`config.mk`:
```
export PLATFORM = asap7
export DESIGN_NAME = matrix_chain_driver
export DESIGN_NICKNAME = d
export VERILOG_FILES = /design/src/rtl/matrix_pkg.sv /design/src/rtl/max7219_shifter.sv /design/src/rtl/matrix_chain_driver.sv
export SDC_FILE = /design/constraint.sdc
export NUM_CORES = 1
export LEC_CHECK = 0
export BUFFER_PORTS_ARGS = -buffer_cell BUFx2_ASAP7_75t_R
export CORE_UTILIZATION = 53
export CORNER = TC
export DETAILED_ROUTE_END_ITERATION = 6
export GPL_TIMING_DRIVEN = 0
export PLACE_DENSITY = 0.88
export SYNTH_ARGS = -nofsm -noshare
export SYNTH_HDL_FRONTEND = slang
export SYNTH_SLANG_ARGS = --single-unit
```
`constraint.sdc`:
```
# times in ps, capacitances in fF
create_clock -name clk -period 1770 [get_ports clk]
set_input_delay 531 -clock clk [delete_from_list [all_inputs] [get_ports clk]]
set_output_delay 531 -clock clk [all_outputs]
set_load 2 [all_outputs]
```
`src/rtl/matrix_pkg.sv`:
```
// Shared definitions for the MAX7219 matrix chain driver: register map,
// command word layout, sequencer states and the init command table.
package matrix_pkg;

  // MAX7219 register addresses
  localparam logic [7:0] REG_DIGIT1    = 8'h01;
  localparam logic [7:0] REG_DIGIT2    = 8'h02;
  localparam logic [7:0] REG_DIGIT3    = 8'h03;
  localparam logic [7:0] REG_DIGIT4    = 8'h04;
  localparam logic [7:0] REG_DIGIT5    = 8'h05;
  localparam logic [7:0] REG_DIGIT6    = 8'h06;
  localparam logic [7:0] REG_DIGIT7    = 8'h07;
  localparam logic [7:0] REG_DIGIT8    = 8'h08;
  localparam logic [7:0] REG_DECODE    = 8'h09;
  localparam logic [7:0] REG_INTENSITY = 8'h0A;
  localparam logic [7:0] REG_SCANLIMIT = 8'h0B;
  localparam logic [7:0] REG_SHUTDOWN  = 8'h0C;
  localparam logic [7:0] REG_TEST      = 8'h0F;

  localparam int unsigned INIT_CMDS = 5;
  localparam int unsigned ROW_CMDS  = 8;

  // One 16-bit device word, shifted MSB first
  typedef struct packed {
    logic [7:0] addr;
    logic [7:0] data;
  } cmd_t;

  typedef enum logic [1:0] {
    ST_INIT,
    ST_IDLE,
    ST_INTENS,
    ST_ROWS
  } state_t;

  // Power-up command table; intensity comes from the live brightness register
  function automatic cmd_t init_cmd(input logic [2:0] idx, input logic [3:0] bri);
    cmd_t c;
    case (idx)
      3'd0:    c = {REG_TEST, 8'h00};
      3'd1:    c = {REG_SCANLIMIT, 8'h07};
      3'd2:    c = {REG_DECODE, 8'h00};
      3'd3:    c = {REG_INTENSITY, 4'h0, bri};
      default: c = {REG_SHUTDOWN, 8'h01};
    endcase
    return c;
  endfunction

endpackage

```
`src/rtl/max7219_shifter.sv`:
```
// Serialises one command (N_DEV words, highest device first, MSB first) onto
// the MAX7219 chain, followed by a CLK_DIV-cycle latch interval with CS high.
// Ports:
//   clk, reset      system clock, asynchronous active-high reset
//   start           launch request; taken when idle or in the last latch cycle
//   words           command words, words[N_DEV-1] leaves first
//   done            high during the last latch cycle of a command
//   DIN, CS, LED_CLK  registered serial interface
module max7219_shifter
  import matrix_pkg::*;
#(
  parameter int unsigned N_DEV   = 4,
  parameter int unsigned CLK_DIV = 4
) (
  input  logic                  clk,
  input  logic                  reset,
  input  logic                  start,
  input  cmd_t [N_DEV-1:0]      words,
  output logic                  done,
  output logic                  DIN,
  output logic                  CS,
  output logic                  LED_CLK
);

  localparam int unsigned NBITS = 16 * N_DEV;
  localparam int unsigned PH_W  = $clog2(CLK_DIV);
  localparam int unsigned BC_W  = $clog2(NBITS);

  localparam logic [PH_W-1:0] PH_HALF    = PH_W'(CLK_DIV / 2 - 1);
  localparam logic [PH_W-1:0] PH_LAST    = PH_W'(CLK_DIV - 1);
  localparam logic [PH_W-1:0] PH_PRELAST = PH_W'(CLK_DIV - 2);
  localparam logic [BC_W-1:0] BC_LAST    = BC_W'(NBITS - 1);

  if (CLK_DIV < 2 || (CLK_DIV % 2) != 0) begin : g_bad_div
    $error("max7219_shifter: CLK_DIV must be even and >= 2");
  end

  logic              active;
  logic              latching;
  logic [PH_W-1:0]   phase;
  logic [BC_W-1:0]   bit_cnt;
  logic [NBITS-2:0]  sr;          // bits still to send after the one on DIN
  logic [NBITS-1:0]  words_flat;
  logic              load_c;

  assign words_flat = words;
  // Back-to-back commands reload in the final latch cycle
  assign load_c = start && (!active || (latching && phase == PH_LAST));

  // Bit timing: DIN changes with LED_CLK low, LED_CLK high for the second half
  always_ff @(posedge clk or posedge reset) begin
    if (reset) begin
      active   <= 1'b0;
      latching <= 1'b0;
      phase    <= '0;
      bit_cnt  <= '0;
      sr       <= '0;
      done     <= 1'b0;
      DIN      <= 1'b0;
      CS       <= 1'b1;
      LED_CLK  <= 1'b0;
    end else if (load_c) begin
      active   <= 1'b1;
      latching <= 1'b0;
      phase    <= '0;
      bit_cnt  <= '0;
      sr       <= words_flat[NBITS-2:0];
      done     <= 1'b0;
      DIN      <= words_flat[NBITS-1];
      CS       <= 1'b0;
      LED_CLK  <= 1'b0;
    end else if (active) begin
      phase <= phase + 1'b1;
      if (latching) begin
        done <= (phase == PH_PRELAST);
        if (phase == PH_LAST) begin
          active   <= 1'b0;
          latching <= 1'b0;
          phase    <= '0;
          done     <= 1'b0;
        end
      end else if (phase == PH_LAST) begin
        phase   <= '0;
        LED_CLK <= 1'b0;
        if (bit_cnt == BC_LAST) begin
          latching <= 1'b1;
          CS       <= 1'b1;
          DIN      <= 1'b0;
        end else begin
          bit_cnt <= bit_cnt + 1'b1;
          DIN     <= sr[NBITS-2];
          sr      <= {sr[NBITS-3:0], 1'b0};
        end
      end else if (phase == PH_HALF) begin
        LED_CLK <= 1'b1;
      end
    end
  end

endmodule

```
`src/rtl/matrix_chain_driver.sv`:
```
// Frame driver for a TILES_X x TILES_Y mosaic of MAX7219 8x8 matrices.
// Runs the init sequence after reset, then per accepted frame sends an
// optional intensity update followed by the eight digit rows.
// Optional feature: define MATRIX_REINIT_EN to rerun the full init sequence
// after every REINIT_FRAMES accepted frames.
// Ports:
//   clk, reset      system clock, asynchronous active-high reset
//   grid            frame bitmap, grid[r][c], r=0 top, c=0 left
//   frame_valid     grid/brightness valid
//   frame_ready     idle, frame accepted this cycle if frame_valid
//   brightness      intensity value sampled at handshake
//   busy            high whenever not idle
//   DIN, CS, LED_CLK  serial chain interface
module matrix_chain_driver
  import matrix_pkg::*;
#(
  parameter int unsigned TILES_X       = 2,
  parameter int unsigned TILES_Y       = 2,
  parameter int unsigned CLK_DIV       = 4,
  parameter int unsigned REINIT_FRAMES = 64
) (
  input  logic                                   clk,
  input  logic                                   reset,
  input  logic [8*TILES_Y-1:0][8*TILES_X-1:0]    grid,
  input  logic                                   frame_valid,
  output logic                                   frame_ready,
  input  logic [3:0]                             brightness,
  output logic                                   busy,
  output logic                                   DIN,
  output logic                                   CS,
  output logic                                   LED_CLK
);

  localparam int unsigned N_DEV = TILES_X * TILES_Y;
  localparam int unsigned W     = 8 * TILES_X;
  localparam int unsigned H     = 8 * TILES_Y;
  localparam int unsigned RW    = $clog2(H);

  if (REINIT_FRAMES < 1) begin : g_bad_reinit
    $error("matrix_chain_driver: REINIT_FRAMES must be >= 1");
  end

  state_t                 state;
  logic [2:0]             cmd_idx;
  logic                   kick;          // first command of a sequence pending
  logic [3:0]             brightness_reg;
  logic [H-1:0][W-1:0]    shadow;

  state_t                 load_state;
  logic [2:0]             load_idx;
  logic                   start_c;
  logic                   done;
  logic                   handshake_c;
  logic                   reinit_c;
  cmd_t                   bcast_c;
  cmd_t [N_DEV-1:0]       words_c;

  assign handshake_c = (state == ST_IDLE) && frame_valid && frame_ready;

`ifdef MATRIX_REINIT_EN
  localparam int unsigned FC_W = $clog2(REINIT_FRAMES + 1);
  logic [FC_W-1:0] frame_cnt;

  // Accepted-frame counter; cleared when the forced init is launched
  always_ff @(posedge clk or posedge reset) begin
    if (reset) begin
      frame_cnt <= '0;
    end else if (start_c && state == ST_ROWS && load_state == ST_INIT) begin
      frame_cnt <= '0;
    end else if (handshake_c) begin
      frame_cnt <= frame_cnt + 1'b1;
    end
  end

  assign reinit_c = (frame_cnt == FC_W'(REINIT_FRAMES));
`else
  assign reinit_c = 1'b0;
`endif

  // Which command the shifter takes this cycle (kick, or chaining on done)
  always_comb begin
    start_c    = 1'b0;
    load_state = state;
    load_idx   = cmd_idx;
    if (kick) begin
      start_c = 1'b1;
    end else if (done) begin
      case (state)
        ST_INIT: begin
          if (cmd_idx != 3'(INIT_CMDS - 1)) begin
            start_c  = 1'b1;
            load_idx = cmd_idx + 3'd1;
          end
        end
        ST_INTENS: begin
          start_c    = 1'b1;
          load_state = ST_ROWS;
          load_idx   = 3'd0;
        end
        ST_ROWS: begin
          if (cmd_idx != 3'(ROW_CMDS - 1)) begin
            start_c  = 1'b1;
            load_idx = cmd_idx + 3'd1;
          end else if (reinit_c) begin
            start_c    = 1'b1;
            load_state = ST_INIT;
            load_idx   = 3'd0;
          end
        end
        default: ;
      endcase
    end
  end

  // Same word to every device for init and intensity commands
  always_comb begin
    bcast_c = init_cmd(load_idx, brightness_reg);
    if (load_state == ST_INTENS) begin
      bcast_c = {REG_INTENSITY, 4'h0, brightness_reg};
    end
  end

  // Row words: device d shows rows 8*ty.. and columns 8*tx.., left column in bit 7
  for (genvar d = 0; d < N_DEV; d++) begin : g_dev
    localparam int unsigned TY = d / TILES_X;
    localparam int unsigned TX = d % TILES_X;
    logic [RW-1:0] row_sel;
    logic [7:0]    digit;

    assign row_sel = RW'(8 * TY) + RW'(load_idx);
    for (genvar j = 0; j < 8; j++) begin : g_bit
      assign digit[7-j] = shadow[row_sel][8*TX+j];
    end
    assign words_c[d] = (load_state == ST_ROWS) ? {REG_DIGIT1 + 8'(load_idx), digit} : bcast_c;
  end

  // Sequencer
  always_ff @(posedge clk or posedge reset) begin
    if (reset) begin
      state          <= ST_INIT;
      cmd_idx        <= 3'd0;
      kick           <= 1'b1;
      frame_ready    <= 1'b0;
      busy           <= 1'b1;
      brightness_reg <= 4'hF;
      shadow         <= '0;
    end else begin
      if (start_c) begin
        state   <= load_state;
        cmd_idx <= load_idx;
        kick    <= 1'b0;
      end else if (done) begin
        state       <= ST_IDLE;
        cmd_idx     <= 3'd0;
        frame_ready <= 1'b1;
        busy        <= 1'b0;
      end else if (handshake_c) begin
        shadow      <= grid;
        frame_ready <= 1'b0;
        busy        <= 1'b1;
        kick        <= 1'b1;
        cmd_idx     <= 3'd0;
        if (brightness != brightness_reg) begin
          state          <= ST_INTENS;
          brightness_reg <= brightness;
        end else begin
          state <= ST_ROWS;
        end
      end
    end
  end

  max7219_shifter #(
    .N_DEV   (N_DEV),
    .CLK_DIV (CLK_DIV)
  ) u_shifter (
    .clk     (clk),
    .reset   (reset),
    .start   (start_c),
    .words   (words_c),
    .done    (done),
    .DIN     (DIN),
    .CS      (CS),
    .LED_CLK (LED_CLK)
  );

endmodule
```
==> results of run 1 <==
## cells in the final DEF, fill, tap and decap left out, types with 12 or more instances in the layout
cell type / Yosys / final
BUFx2_ASAP7_75t_R: 128 / 398
DFFASRHQNx1_ASAP7_75t_R: 345 / 345
TIEHIx1_ASAP7_75t_R: 1 / 345
OA21x2_ASAP7_75t_R: 288 / 288
NAND2x1_ASAP7_75t_R: 273 / 273
AND3x1_ASAP7_75t_R: 99 / 99
OR3x1_ASAP7_75t_R: 87 / 87
AO21x1_ASAP7_75t_R: 87 / 87
INVx1_ASAP7_75t_R: 66 / 65
AOI211x1_ASAP7_75t_R: 65 / 65
OA211x2_ASAP7_75t_R: 50 / 50
OAI22x1_ASAP7_75t_R: 40 / 40
AOI21x1_ASAP7_75t_R: 33 / 33
AOI22x1_ASAP7_75t_R: 17 / 17
BUFx16f_ASAP7_75t_R: 0 / 16
OAI21x1_ASAP7_75t_R: 13 / 13
BUFx4f_ASAP7_75t_R: 12 / 12
## through the flow
| step | util [%] | cells |
|---|---|---|
| final | 63.0 | 2492 |
| after CTS | 63.0 | 2492 |
| after global routing | 63.0 | 2492 |
| after detailed placement | 61.6 | 2462 |
| after global placement | 61.3 | 2459 |
| after floorplan | - | 2028 |
## Yosys cell counts
cell type	number
OR2x2_ASAP7_75t_R	8
AOI22x1_ASAP7_75t_R	17
BUFx6f_ASAP7_75t_R	2
OA22x2_ASAP7_75t_R	1
AND3x1_ASAP7_75t_R	99
AOI21x1_ASAP7_75t_R	33
AND4x1_ASAP7_75t_R	8
XOR2x2_ASAP7_75t_R	1
TIEHIx1_ASAP7_75t_R	1
AO32x1_ASAP7_75t_R	1
OAI22x1_ASAP7_75t_R	40
OAI21x1_ASAP7_75t_R	13
NAND2x1_ASAP7_75t_R	273
AO21x1_ASAP7_75t_R	87
OR4x1_ASAP7_75t_R	7
INVx3_ASAP7_75t_R	2
INVx1_ASAP7_75t_R	66
NOR2x1_ASAP7_75t_R	8
AOI211x1_ASAP7_75t_R	65
OA31x2_ASAP7_75t_R	1
NAND2x2_ASAP7_75t_R	1
INVx2_ASAP7_75t_R	1
OA21x2_ASAP7_75t_R	288
BUFx2_ASAP7_75t_R	128
OA211x2_ASAP7_75t_R	50
OR3x1_ASAP7_75t_R	87
OR5x1_ASAP7_75t_R	1
NAND3x1_ASAP7_75t_R	1
DFFASRHQNx1_ASAP7_75t_R	345
BUFx12f_ASAP7_75t_R	3
XNOR2x2_ASAP7_75t_R	6
BUFx3_ASAP7_75t_R	7
BUFx4f_ASAP7_75t_R	12
AND2x2_ASAP7_75t_R	10
AO221x1_ASAP7_75t_R	10
OA33x2_ASAP7_75t_R	1
## report_power, final
group | internal, mW | total, mW | leakage, nW | switching [mW]
combinational | 0.284 | 0.579 | 144 | 0.294
sequential | 0.387 | 0.471 | 63.8 | 0.0833
clock | 0.0807 | 0.159 | 10.7 | 0.0787
total | 0.752 | 1.21 | 219 | 0.456
## worst reg2reg max path, stage delays in order (launching register included)
cell and delay [ps]:
DFFASRHQNx1_ASAP7_75t_R 59, BUFx4f_ASAP7_75t_R 25, INVx1_ASAP7_75t_R 16, OR5x1_ASAP7_75t_R 47, AO21x1_ASAP7_75t_R 26, BUFx4f_ASAP7_75t_R 27
NAND2x2_ASAP7_75t_R 44, BUFx3_ASAP7_75t_R 51, XNOR2x2_ASAP7_75t_R 45, AO221x1_ASAP7_75t_R 45, AOI22x1_ASAP7_75t_R 22
## per-layer routing
layer,vias to the layer above,routed length [um]
M7,-,0
M6,0,4
M5,8,303
M4,281,1300
M3,2159,3520
M2,10854,2020
M1,6788,-
## area by class of cell
type,count,share of cell area (%)
Buffer,152,4.01
Inverter,69,1.03
Clock inverter,3,0.151
Multi-Input combinational cell,1117,37.3
Tie cell,345,4.87
Timing Repair Buffer,270,6.71
Tap cell,164,1.54
Sequential cell,345,42.2
Clock buffer,27,2.20
## path summary, 6_finish.rpt
kind / slack [ps] / to / cells after the start
max: 997 / shadow[248]$_DFFE_PP0P_ / 9
min: 56 / u_shifter.sr[26]$_DFFE_PP0P_ / 1
max reg2reg: 1337 / u_shifter.sr[25]$_DFFE_PP0P_ / 10
min reg2reg: 56 / u_shifter.sr[26]$_DFFE_PP0P_ / 1
max in group asynchronous: 1120 / shadow[186]$_DFFE_PP0P_ / 4
min in group asynchronous: 460 / u_shifter.sr[15]$_DFFE_PP0P_ / 2
## kinds of logic after synthesis
group / Yosys count / share of synthesized area [%]
AO/OA/AOI/OAI: 607 / 26.7
XOR/XNOR: 7 / 0.429
buffers and inverters: 221 / 5.93
flip-flops: 345 / 50.0
other: 1 / 0.0167
AND/OR/NAND/NOR: 503 / 17.0
==> impl_metrics.csv, run 1 <==
group,metric,value,unit
floorplan,fp.dieW,24.2,um
placed_design,placed_area,303,um^2
clocking,postCtsSetupRepairBufs,0,
drt,wl_per_cell,2.87,um
global_routing,grt_first_pass_wirelength,10500,um
clocking,cts_buffers,19,
synthesis,post_synthesis_sequential_area_ratio,50.0,%
synthesis,synth.distinct_cells,36,
timing,timing_worst_slew_pin_value,180,ps
run,max_cap_violations,0,
timing,final_period_minus_worst_setup_slack,773,ps
critical_path,cp_cell_sequence,"BUFx2, INVx1, OR4x1, OR2x2, BUFx2, BUFx2, BUFx2, NAND2x1, OA21x2",
floorplan,core_area,491,um^2
layout,top_regs,"shadow: 256 flops, u_shifter.sr: 63 flops, u_shifter.bit_cnt: 6 flops",
layout,ff_latch_area,131,um^2
timing,fin_hold_ws,56.4,ps
clocking,clkTransAtPathRegs,16,ps
floorplan,num_io_pins,268,
timing,fin_ws,997,ps
critical_path,worst_setup_path_start_kind,"input port",
power_and_ir_drop,cellLeakagePower,219,nW
critical_path,worst_path_slowest_cell,"OR4x1_ASAP7_75t_R",
critical_path,crit_buf_inv,5,
timing,worst_case_clock_skew,10.1,ps
outcome,outcome,"finished clean",
timing,finalSetupViolCount,0,
placed_design,dpl_worst_slack,920,ps
timing,timing.final.hold_violations,0,
clocking,h-tree-depth,1,
drt,antenna_left,0,
drt,postRouteWirelength,7140,um
layout,design.final.nets,2582,
placed_design,routabilityCongestion,0.638,
clocking,tritoncts,"built",
critical_path,critical_path_arrival,840,ps
drt,detail_route.iter0.violations,539,
critical_path,critPathCaptureType,"register",
worst_hold_path,hold_path_class,"register to register",
timing,fin_tns_setup,0,ps
floorplan,die_area,587,um^2
timing,slew-limit-headroom,43.7,%
synthesis,synth_top_cell_area_share,50.0,%
drt,drc,0,
synthesis,yosys_register_bits,345,
timing,rsz0062_at_grt,"false",
power_and_ir_drop,powerDensity,3900,nW/um^2
synthesis,synthesis.instances,1684,
global_routing,globalRouteOverflowTotal,0,
synthesis,number_of_warnings_reported_in_the_yosys_synthesis_log,1,
global_routing,groute.usage.overall,14.4,%
layout,max_flop_register,"shadow",
drt,first_pass_iters,4,
global_routing,grt_util_m3,29.8,%
power_and_ir_drop,finalPower,1.21,mW
synthesis,netlist_area,262,um^2
drt,via_count,20090,
layout,multiInputGateArea,115,um^2
layout,final_design_area_no_fill,310,um^2
clocking,clock_latency_at_the_later_pin_of_the_worst_skew_pair,92,ps
global_routing,grt_max_degree,104,
global_routing,grt_pass1_vias,18122,
critical_path,r2r_start,"cmd_idx[0]$_DFFE_PP0P_",
synthesis,synth_top_area_cell,"DFFASRHQNx1_ASAP7_75t_R",
clocking,cts_hold_repair.buffers,0,
clocking,cts.sinks,345,
timing,maxSlewViolCount,0,
critical_path,worstSetupStartpoint,"frame_valid",
critical_path,timing.critical_path.slowest_cell_delay,61,ps
layout,largest_register_ff_count,256,
floorplan,die_h,24.2,um
timing,final_min_period_over_clock_period,43.7,%
clocking,buffer_type_at_the_clock_tree_root,"BUFx8_ASAP7_75t_R",
power_and_ir_drop,vdd.ir_drop.worst,1.50,mV
global_routing,globalRoutem2Util,33.2,%
synthesis,synth_area_per_cell,0.155,um^2
layout,insertedDiodeCount,0,
critical_path,critical-path-top-cell-by-count,"BUFx2_ASAP7_75t_R",
timing,fmax,1290,MHz
clocking,post_cts.resized_instances,0,
layout,fillers,2331,
critical_path,cp_data_required_time,1837,ps
clocking,clockBufferDepth,3,
worst_hold_path,hold_start,"u_shifter.sr[26]$_DFFE_PP0P_",
global_routing,global_route.peak_usage_layer,"M2",
critical_path,cpLargestDelayFamily,"buffers and inverters",
critical_path,worst-path-max-fanout,10,
placed_design,io_buffers,267,
layout,post_route_cells_drive_above_1_share,35.4,%
global_routing,grt_use_m4,4.07,%
floorplan,initial_utilization,53.3,%
layout,layout-area-overhead-vs-synth,18.3,%
floorplan,placement_rows,82,
critical_path,timing.setup.critical_path_class,"input port to register",
synthesis,synth_area_leaders,"DFFASRHQNx1_ASAP7_75t_R 50%, OA21x2_ASAP7_75t_R 11%, NAND2x1_ASAP7_75t_R 9.1%",
drt,drt-vias-per-instance,8.06,
placed_design,dp.final_hpwl,5620,um
Note: power is estimated with default switching activity, not from simulation.
==> run 2, diff against run 1 <==
--- a/config.mk
+++ b/config.mk
@@ -5,12 +5,13 @@
 export SDC_FILE = /design/constraint.sdc
 export NUM_CORES = 1
 export LEC_CHECK = 0
+export ABC_AREA = 1
 export BUFFER_PORTS_ARGS = -buffer_cell BUFx2_ASAP7_75t_R
 export CORE_UTILIZATION = 53
 export CORNER = TC
 export DETAILED_ROUTE_END_ITERATION = 6
 export GPL_TIMING_DRIVEN = 0
-export PLACE_DENSITY = 0.88
+export PLACE_DENSITY = 0.87
 export SYNTH_ARGS = -nofsm -noshare
 export SYNTH_HDL_FRONTEND = slang
 export SYNTH_SLANG_ARGS = --single-unit
==> constraint.sdc (replaced) <==
# times in ps, capacitances in fF
create_clock -name clk -period 680 [get_ports clk]
set_input_delay 204 -clock clk [delete_from_list [all_inputs] [get_ports clk]]
set_output_delay 204 -clock clk [all_outputs]
set_load 2 [all_outputs]
==> impl_metrics.csv, run 2 <==
group,metric,value,unit
outcome,outcome,"finished clean",
timing,worst_case_clock_skew,11.2,ps
synthesis,synth_top_cell_area_share,49.0,%
synthesis,synth_top_area_cell,"DFFASRHQNx1_ASAP7_75t_R",
synthesis,netlist_area,267,um^2
floorplan,fp.dieW,24.5,um
layout,layout-area-overhead-vs-synth,18.2,%
drt,via_count,21116,
floorplan,core_area,496,um^2
placed_design,io_buffers,267,
floorplan,placement_rows,82,
layout,post_route_cells_drive_above_1_share,21.0,%
layout,layout.cells.most_common,"BUFx2_ASAP7_75t_R",
timing,final_period_minus_worst_setup_slack,442,ps
clocking,cts.sinks,345,
timing,slew-limit-headroom,4.60,%
drt,wl_per_cell,2.82,um
drt,wl_m2,1940,um
timing,timing_worst_slew_pin_value,305,ps
layout,multiInputGateArea,118,um^2
placed_design,routabilityCongestion,0.647,
synthesis,number_of_warnings_reported_in_the_yosys_synthesis_log,1,
timing,final_min_period_over_clock_period,65.0,%
clocking,postCtsSetupRepairBufs,0,
power_and_ir_drop,vdd.ir_drop.worst,2.26,mV
synthesis,synth_area_per_cell,0.142,um^2
critical_path,cp_data_required_time,756,ps
synthesis,synth_area_leaders,"DFFASRHQNx1_ASAP7_75t_R 49%, AO21x1_ASAP7_75t_R 11%, NOR2x1_ASAP7_75t_R 8.9%",
critical_path,worst_setup_path_start_kind,"register",
placed_design,dp.final_hpwl,5930,um
critical_path,worst-path-max-fanout,10,
layout,instances_no_fill,2698,
synthesis,synthesis.instances,1886,
synthesis,post_synthesis_sequential_area_ratio,49.0,%
drt,antenna_left,0,
placed_design,placed_cells_incl_taps,2664,
clocking,cts_hold_repair.buffers,0,
synthesis,ys_top_cells_by_count,"345 x DFFASRHQNx1_ASAP7_75t_R, 335 x AO21x1_ASAP7_75t_R, 271 x NOR2x1_ASAP7_75t_R",
floorplan,initial_utilization,53.8,%
layout,ff_latch_area,131,um^2
synthesis,yosys_register_bits,345,
global_routing,grt_max_degree,125,
power_and_ir_drop,cellLeakagePower,268,nW
critical_path,timing.setup.critical_path_class,"register to register",
synthesis,synthArstFlopShare,100,%
layout,design.final.nets,2785,
floorplan,die_h,24.5,um
timing,finalSetupViolCount,0,
clocking,clock_latency_at_the_later_pin_of_the_worst_skew_pair,95,ps
layout,insertedDiodeCount,0,
global_routing,globalRouteOverflowTotal,0,
layout,max_flop_register,"shadow",
clocking,post_cts.resized_instances,0,
drt,first_pass_iters,4,
critical_path,critPathCaptureType,"register",
layout,fillers,2368,
worst_hold_path,hold_path_class,"register to register",
clocking,h-tree-depth,1,
floorplan,die_area,598,um^2
power_and_ir_drop,powerDensity,2820,nW/um^2
clocking,clockBufferDepth,3,
timing,rsz0062_at_grt,"false",
timing,fmax,2260,MHz
clocking,tritoncts,"built",
drt,postRouteWirelength,7610,um
run,max_cap_violations,0,
drt,wl_m3,3870,um
floorplan,num_io_pins,268,
clocking,cts_buffers,19,
layout,final_cell_mix,"392 x BUFx2_ASAP7_75t_R, 345 x DFFASRHQNx1_ASAP7_75t_R, 345 x TIEHIx1_ASAP7_75t_R",
power_and_ir_drop,finalPower,0.892,mW
drt,drt-vias-per-instance,7.83,
synthesis,yosys_most_used_dff,"DFFASRHQNx1_ASAP7_75t_R",
global_routing,groute.usage.overall,15.2,%
clocking,clkTransAtPathRegs,17,ps
critical_path,r2r_start,"state[1]$_DFFE_PP0P_",
global_routing,grt_pass1_vias,18956,
synthesis,synthMostInstantiatedCell,"DFFASRHQNx1_ASAP7_75t_R",
drt,routed_m4_length,1400,um
synthesis,synth.distinct_cells,33,
critical_path,critical_path_arrival,517,ps
drt,drc,0,
worst_hold_path,hold_start,"u_shifter.sr[46]$_DFFE_PP0P_",
layout,top_regs,"shadow: 256 flops, u_shifter.sr: 63 flops, u_shifter.bit_cnt: 6 flops",
timing,maxSlewViolCount,0,
clocking,buffer_type_at_the_clock_tree_root,"BUFx8_ASAP7_75t_R",
timing,timing.final.hold_violations,0,
global_routing,grt_first_pass_wirelength,11000,um
critical_path,worstSetupStartpoint,"state[1]$_DFFE_PP0P_",
drt,detail_route.iter0.violations,469,
layout,largest_register_ff_count,256,
[run 2: cell types whose count changed after synthesis, moves of 14 or more]
cell	change
OAI22x1_ASAP7_75t_R	-36
AOI21x1_ASAP7_75t_R	+88
AO21x1_ASAP7_75t_R	+248
OA211x2_ASAP7_75t_R	-49
OR3x1_ASAP7_75t_R	-60
NOR2x1_ASAP7_75t_R	+263
NAND2x1_ASAP7_75t_R	-161
OAI21x1_ASAP7_75t_R	+83
INVx1_ASAP7_75t_R	+95
AO32x1_ASAP7_75t_R	+15
AOI211x1_ASAP7_75t_R	-65
OA21x2_ASAP7_75t_R	-235
AND3x1_ASAP7_75t_R	+42
NAND3x1_ASAP7_75t_R	+14
[run 2: cell families (layout without fill, tap and decap cells)]
| group | count (synthesis) | count (layout) | share of synthesized area (%) |
|---|---|---|---|
| flops | 345 | 345 | 49.0 |
| xor+xnor | 4 | 4 | 0.240 |
| simple gates | 595 | 595 | 20.1 |
| other cells | 1 | 345 | 0.0164 |
| buf+inv | 306 | 610 | 6.74 |
| compound gates | 635 | 635 | 23.9 |
[run 2: critical path, cell delays in order (launching register included)]
cell and delay (ps):
DFFASRHQNx1_ASAP7_75t_R 61, BUFx6f_ASAP7_75t_R 26, INVx3_ASAP7_75t_R 16, NOR2x1_ASAP7_75t_R 18, NOR2x1_ASAP7_75t_R 24, NOR2x1_ASAP7_75t_R 21
INVx1_ASAP7_75t_R 17, OAI21x1_ASAP7_75t_R 44, BUFx3_ASAP7_75t_R 47, BUFx3_ASAP7_75t_R 37, NAND2x1_ASAP7_75t_R 22, AOI21x1_ASAP7_75t_R 20
AOI21x1_ASAP7_75t_R 23, OAI21x1_ASAP7_75t_R 18, AOI21x1_ASAP7_75t_R 15
[run 2: path summary, 6_finish.rpt]
check / to / slack (ps) / cells past startpoint
worst max-delay path: u_shifter.sr[22]$_DFFE_PP0P_ / 238 / 14
worst min-delay path: u_shifter.sr[47]$_DFFE_PP0P_ / 61 / 1
worst max register to register: u_shifter.sr[22]$_DFFE_PP0P_ / 238 / 14
worst min register to register: u_shifter.sr[47]$_DFFE_PP0P_ / 61 / 1
max in group asynchronous: shadow[130]$_DFFE_PP0P_ / 333 / 4
min in group asynchronous: u_shifter.LED_CLK$_DFFE_PP0P_ / 144 / 3
[run 2: power breakdown]
group / total [mW] / switching [mW] / internal, mW
clock network: 0.426 / 0.221 / 0.205
logic: 0.0604 / 0.0368 / 0.0234
registers: 0.406 / 0 / 0.406
[run 2: area by class of cell]
class,count,area share [%]
buffer,141,3.39
clock buffer,23,2.00
clock inverter,10,0.383
inverter,165,2.35
multi-input combinational,1234,37.5
sequential,345,41.4
tap,164,1.51
tie,345,4.78
timing repair buffer,271,6.72
[run 2: through the flow]
stage | instance area, um^2 | TNS [ps] | worst slack [ps] | utilization (%) | hold WS [ps]
6_report | 316 | 0 | 238 | 63.7 | 61.0
5_1_grt | 316 | 0 | 229 | 63.7 | 61.0
4_1_cts | 315 | 0 | 251 | 63.6 | 59.4
3_5_place_dp | 308 | 0 | 167 | 62.1 | 61.3
3_3_place_gp | 306 | -718 | -118 | 61.8 | 60.1
2_1_floorplan | 282 | 0 | 32.8 | - | 54.2
[run 2: per-layer routing]
metal / track usage [%] / share of wire, %
M5: 4.35 / 5.3
M3: 32.9 / 51
M6: 0 / 0
M7: 0 / 0
M4: 5.42 / 18
M2: 31.6 / 25
==> run 3, diff against run 2 <==
--- a/config.mk
+++ b/config.mk
@@ -7,7 +7,7 @@
 export LEC_CHECK = 0
 export ABC_AREA = 1
 export BUFFER_PORTS_ARGS = -buffer_cell BUFx2_ASAP7_75t_R
-export CORE_UTILIZATION = 53
+export CORE_UTILIZATION = 55
 export CORNER = TC
 export DETAILED_ROUTE_END_ITERATION = 6
 export GPL_TIMING_DRIVEN = 0
==> constraint.sdc (replaced) <==
# times in ps, capacitances in fF
create_clock -name clk -period 460 [get_ports clk]
set_input_delay 138 -clock clk [delete_from_list [all_inputs] [get_ports clk]]
set_output_delay 138 -clock clk [all_outputs]
set_load 2 [all_outputs]
==> impl_metrics.csv, run 3 (same netlist as run 2, synthesis figures left out) <==
group,metric,value,unit
power_and_ir_drop,powerDensity,4330,nW/um^2
critical_path,crit_buf_inv,4,
floorplan,placement_rows,81,
drt,postRouteWirelength,7590,um
power_and_ir_drop,cellLeakagePower,269,nW
drt,first_pass_iters,4,
timing,final_min_period_over_clock_period,95.8,%
critical_path,timing.critical_path.slowest_cell_delay,74,ps
floorplan,num_io_pins,268,
drt,detail_route.iter0.violations,678,
critical_path,critical_path_arrival,514,ps
layout,final_cell_mix,"392 x BUFx2_ASAP7_75t_R, 345 x DFFASRHQNx1_ASAP7_75t_R, 345 x TIEHIx1_ASAP7_75t_R",
critical_path,worst_path_slowest_cell,"DFFASRHQNx1_ASAP7_75t_R",
layout,top_regs,"shadow: 256 flops, u_shifter.sr: 63 flops, u_shifter.bit_cnt: 6 flops",
layout,max_flop_register,"shadow",
layout,layout.cells.most_common,"BUFx2_ASAP7_75t_R",
clocking,post_cts.resized_instances,0,
global_routing,globalRouteOverflowTotal,0,
placed_design,routabilityCongestion,0.636,
drt,via_count,21168,
clocking,tritoncts,"built",
critical_path,cp_cell_sequence,"INVx1, NAND2x1, NOR2x1, AOI21x1, NOR2x1, INVx1, BUFx3, BUFx3, AOI21x1, NAND3x1, AOI21x1, OAI21x1",
layout,insertedDiodeCount,0,
layout,largest_register_ff_count,256,
timing,final_period_minus_worst_setup_slack,441,ps
clocking,postCtsSetupRepairBufs,0,
run,max_cap_violations,0,
floorplan,fp.dieW,24.0,um
floorplan,core_area,481,um^2
critical_path,r2r-end,"u_shifter.sr[2]$_DFFE_PP0P_",
layout,layout-area-overhead-vs-synth,18.5,%
drt,drt-vias-per-instance,7.85,
global_routing,grt_pass1_vias,19366,
drt,drc,0,
timing,fin_hold_ws,60.0,ps
critical_path,cpLargestDelayFamily,"buffers and inverters",
clocking,clockBufferDepth,3,
worst_hold_path,hold_start,"u_shifter.sr[30]$_DFFE_PP0P_",
clocking,cts.sinks,345,
timing,worst_case_clock_skew,12.8,ps
layout,design.final.nets,2785,
clocking,cts_buffers,20,
clocking,clkTransAtPathRegs,16,ps
critical_path,worst-path-max-fanout,10,
timing,maxSlewViolCount,0,
worst_hold_path,hold_path_class,"register to register",
global_routing,grt_first_pass_wirelength,11200,um
floorplan,die_h,24.0,um
global_routing,grt_max_degree,119,
worst_hold_path,hold_path_depth,1,
power_and_ir_drop,vdd.ir_drop.worst,4.20,mV
clocking,clock_latency_at_the_later_pin_of_the_worst_skew_pair,99,ps
timing,finalSetupViolCount,0,
timing,timing_worst_slew_pin_value,297,ps
outcome,outcome,"finished clean",
critical_path,critical-path-top-cell-by-count,"AOI21x1_ASAP7_75t_R",
critical_path,critPathCaptureType,"register",
layout,post_route_cells_drive_above_1_share,21.1,%
clocking,h-tree-depth,1,
timing,timing.final.hold_violations,0,
critical_path,timing.reg2reg.worst_path_depth,12,
floorplan,die_area,578,um^2
timing,rsz0062_at_grt,"false",
placed_design,io_buffers,267,
drt,antenna_left,0,
critical_path,timing.setup.critical_path_class,"register to register",
critical_path,worst_setup_path_start_kind,"register",
timing,fin_tns_setup,0,ps
clocking,buffer_type_at_the_clock_tree_root,"BUFx8_ASAP7_75t_R",
worst_hold_path,min_delay_worst_endpoint,"u_shifter.sr[31]$_DFFE_PP0P_",
global_routing,groute.usage.overall,15.6,%
timing,fmax,2270,MHz
clocking,cts_hold_repair.buffers,0,
timing,slew-limit-headroom,7.29,%
placed_design,dp.final_hpwl,5950,um
critical_path,cp_data_required_time,533,ps
critical_path,timing.reg2reg.setup_slack,19,ps
critical_path,r2r_start,"u_shifter.done$_DFFE_PP0P_",
drt,wl_per_cell,2.81,um
floorplan,initial_utilization,55.6,%
## run 3: routing by layer
| layer | vias to the layer above | global-route usage (%) | routed length (um) |
|---|---|---|---|
| M1 | 7167 | - | - |
| M5 | 8 | 4.64 | 389 |
| M4 | 294 | 4.26 | 1310 |
| M2 | 11362 | 33.8 | 1970 |
| M7 | - | 0 | 0 |
| M6 | 0 | 0.190 | 17 |
| M3 | 2337 | 33.5 | 3900 |
## run 3: report_power, final
| part | internal [mW] | leakage (nW) | total, mW | switching, mW |
|---|---|---|---|---|
| sequential | 0.600 | 58.6 | 0.600 | 0 |
| clock | 0.350 | 12.7 | 0.684 | 0.334 |
| combinational | 0.0335 | 198 | 0.0876 | 0.0539 |
| total | 0.983 | 269 | 1.37 | 0.388 |
## run 3: metrics by stage
stage	instances	setup slack (ps)	util, %	power [mW]	instance area (um^2)
floorplan	2230	53.2	-	0.652	282
global placement	2659	-56.0	63.8	0.700	306
detailed placement	2662	13.0	64.0	0.702	308
CTS	2698	28.0	65.8	1.36	317
global route	2698	9.24	65.8	1.39	317
finish	2698	19.2	65.8	1.37	317
## run 3: how the worst max path moves through the flow
stage                          startpoint                            end  slack (ps)  cells after the start
2_1_floorplan                       reset  brightness_reg[0]$_DFFE_PP1P_          53                      1
3_3_place_gp                        reset  brightness_reg[1]$_DFFE_PP1P_         -56                      2
3_5_place_dp                  frame_valid        shadow[149]$_DFFE_PP0P_          13                      8
4_1_cts        u_shifter.done$_DFFE_PP0P_    u_shifter.sr[2]$_DFFE_PP0P_          28                     12
5_1_grt        u_shifter.done$_DFFE_PP0P_    u_shifter.sr[2]$_DFFE_PP0P_           9                     12
6_report       u_shifter.done$_DFFE_PP0P_    u_shifter.sr[2]$_DFFE_PP0P_          19                     12
## run 3: layout make-up
class	instances	area [um^2]
fill	2312	164
multi-input combinational	1234	118
clock buffer	28	7.42
inverter	165	7.44
sequential	345	131
tie	345	15.1
clock inverter	8	1.25
tap	162	4.72
timing repair buffer	270	20.8
buffer	141	10.7
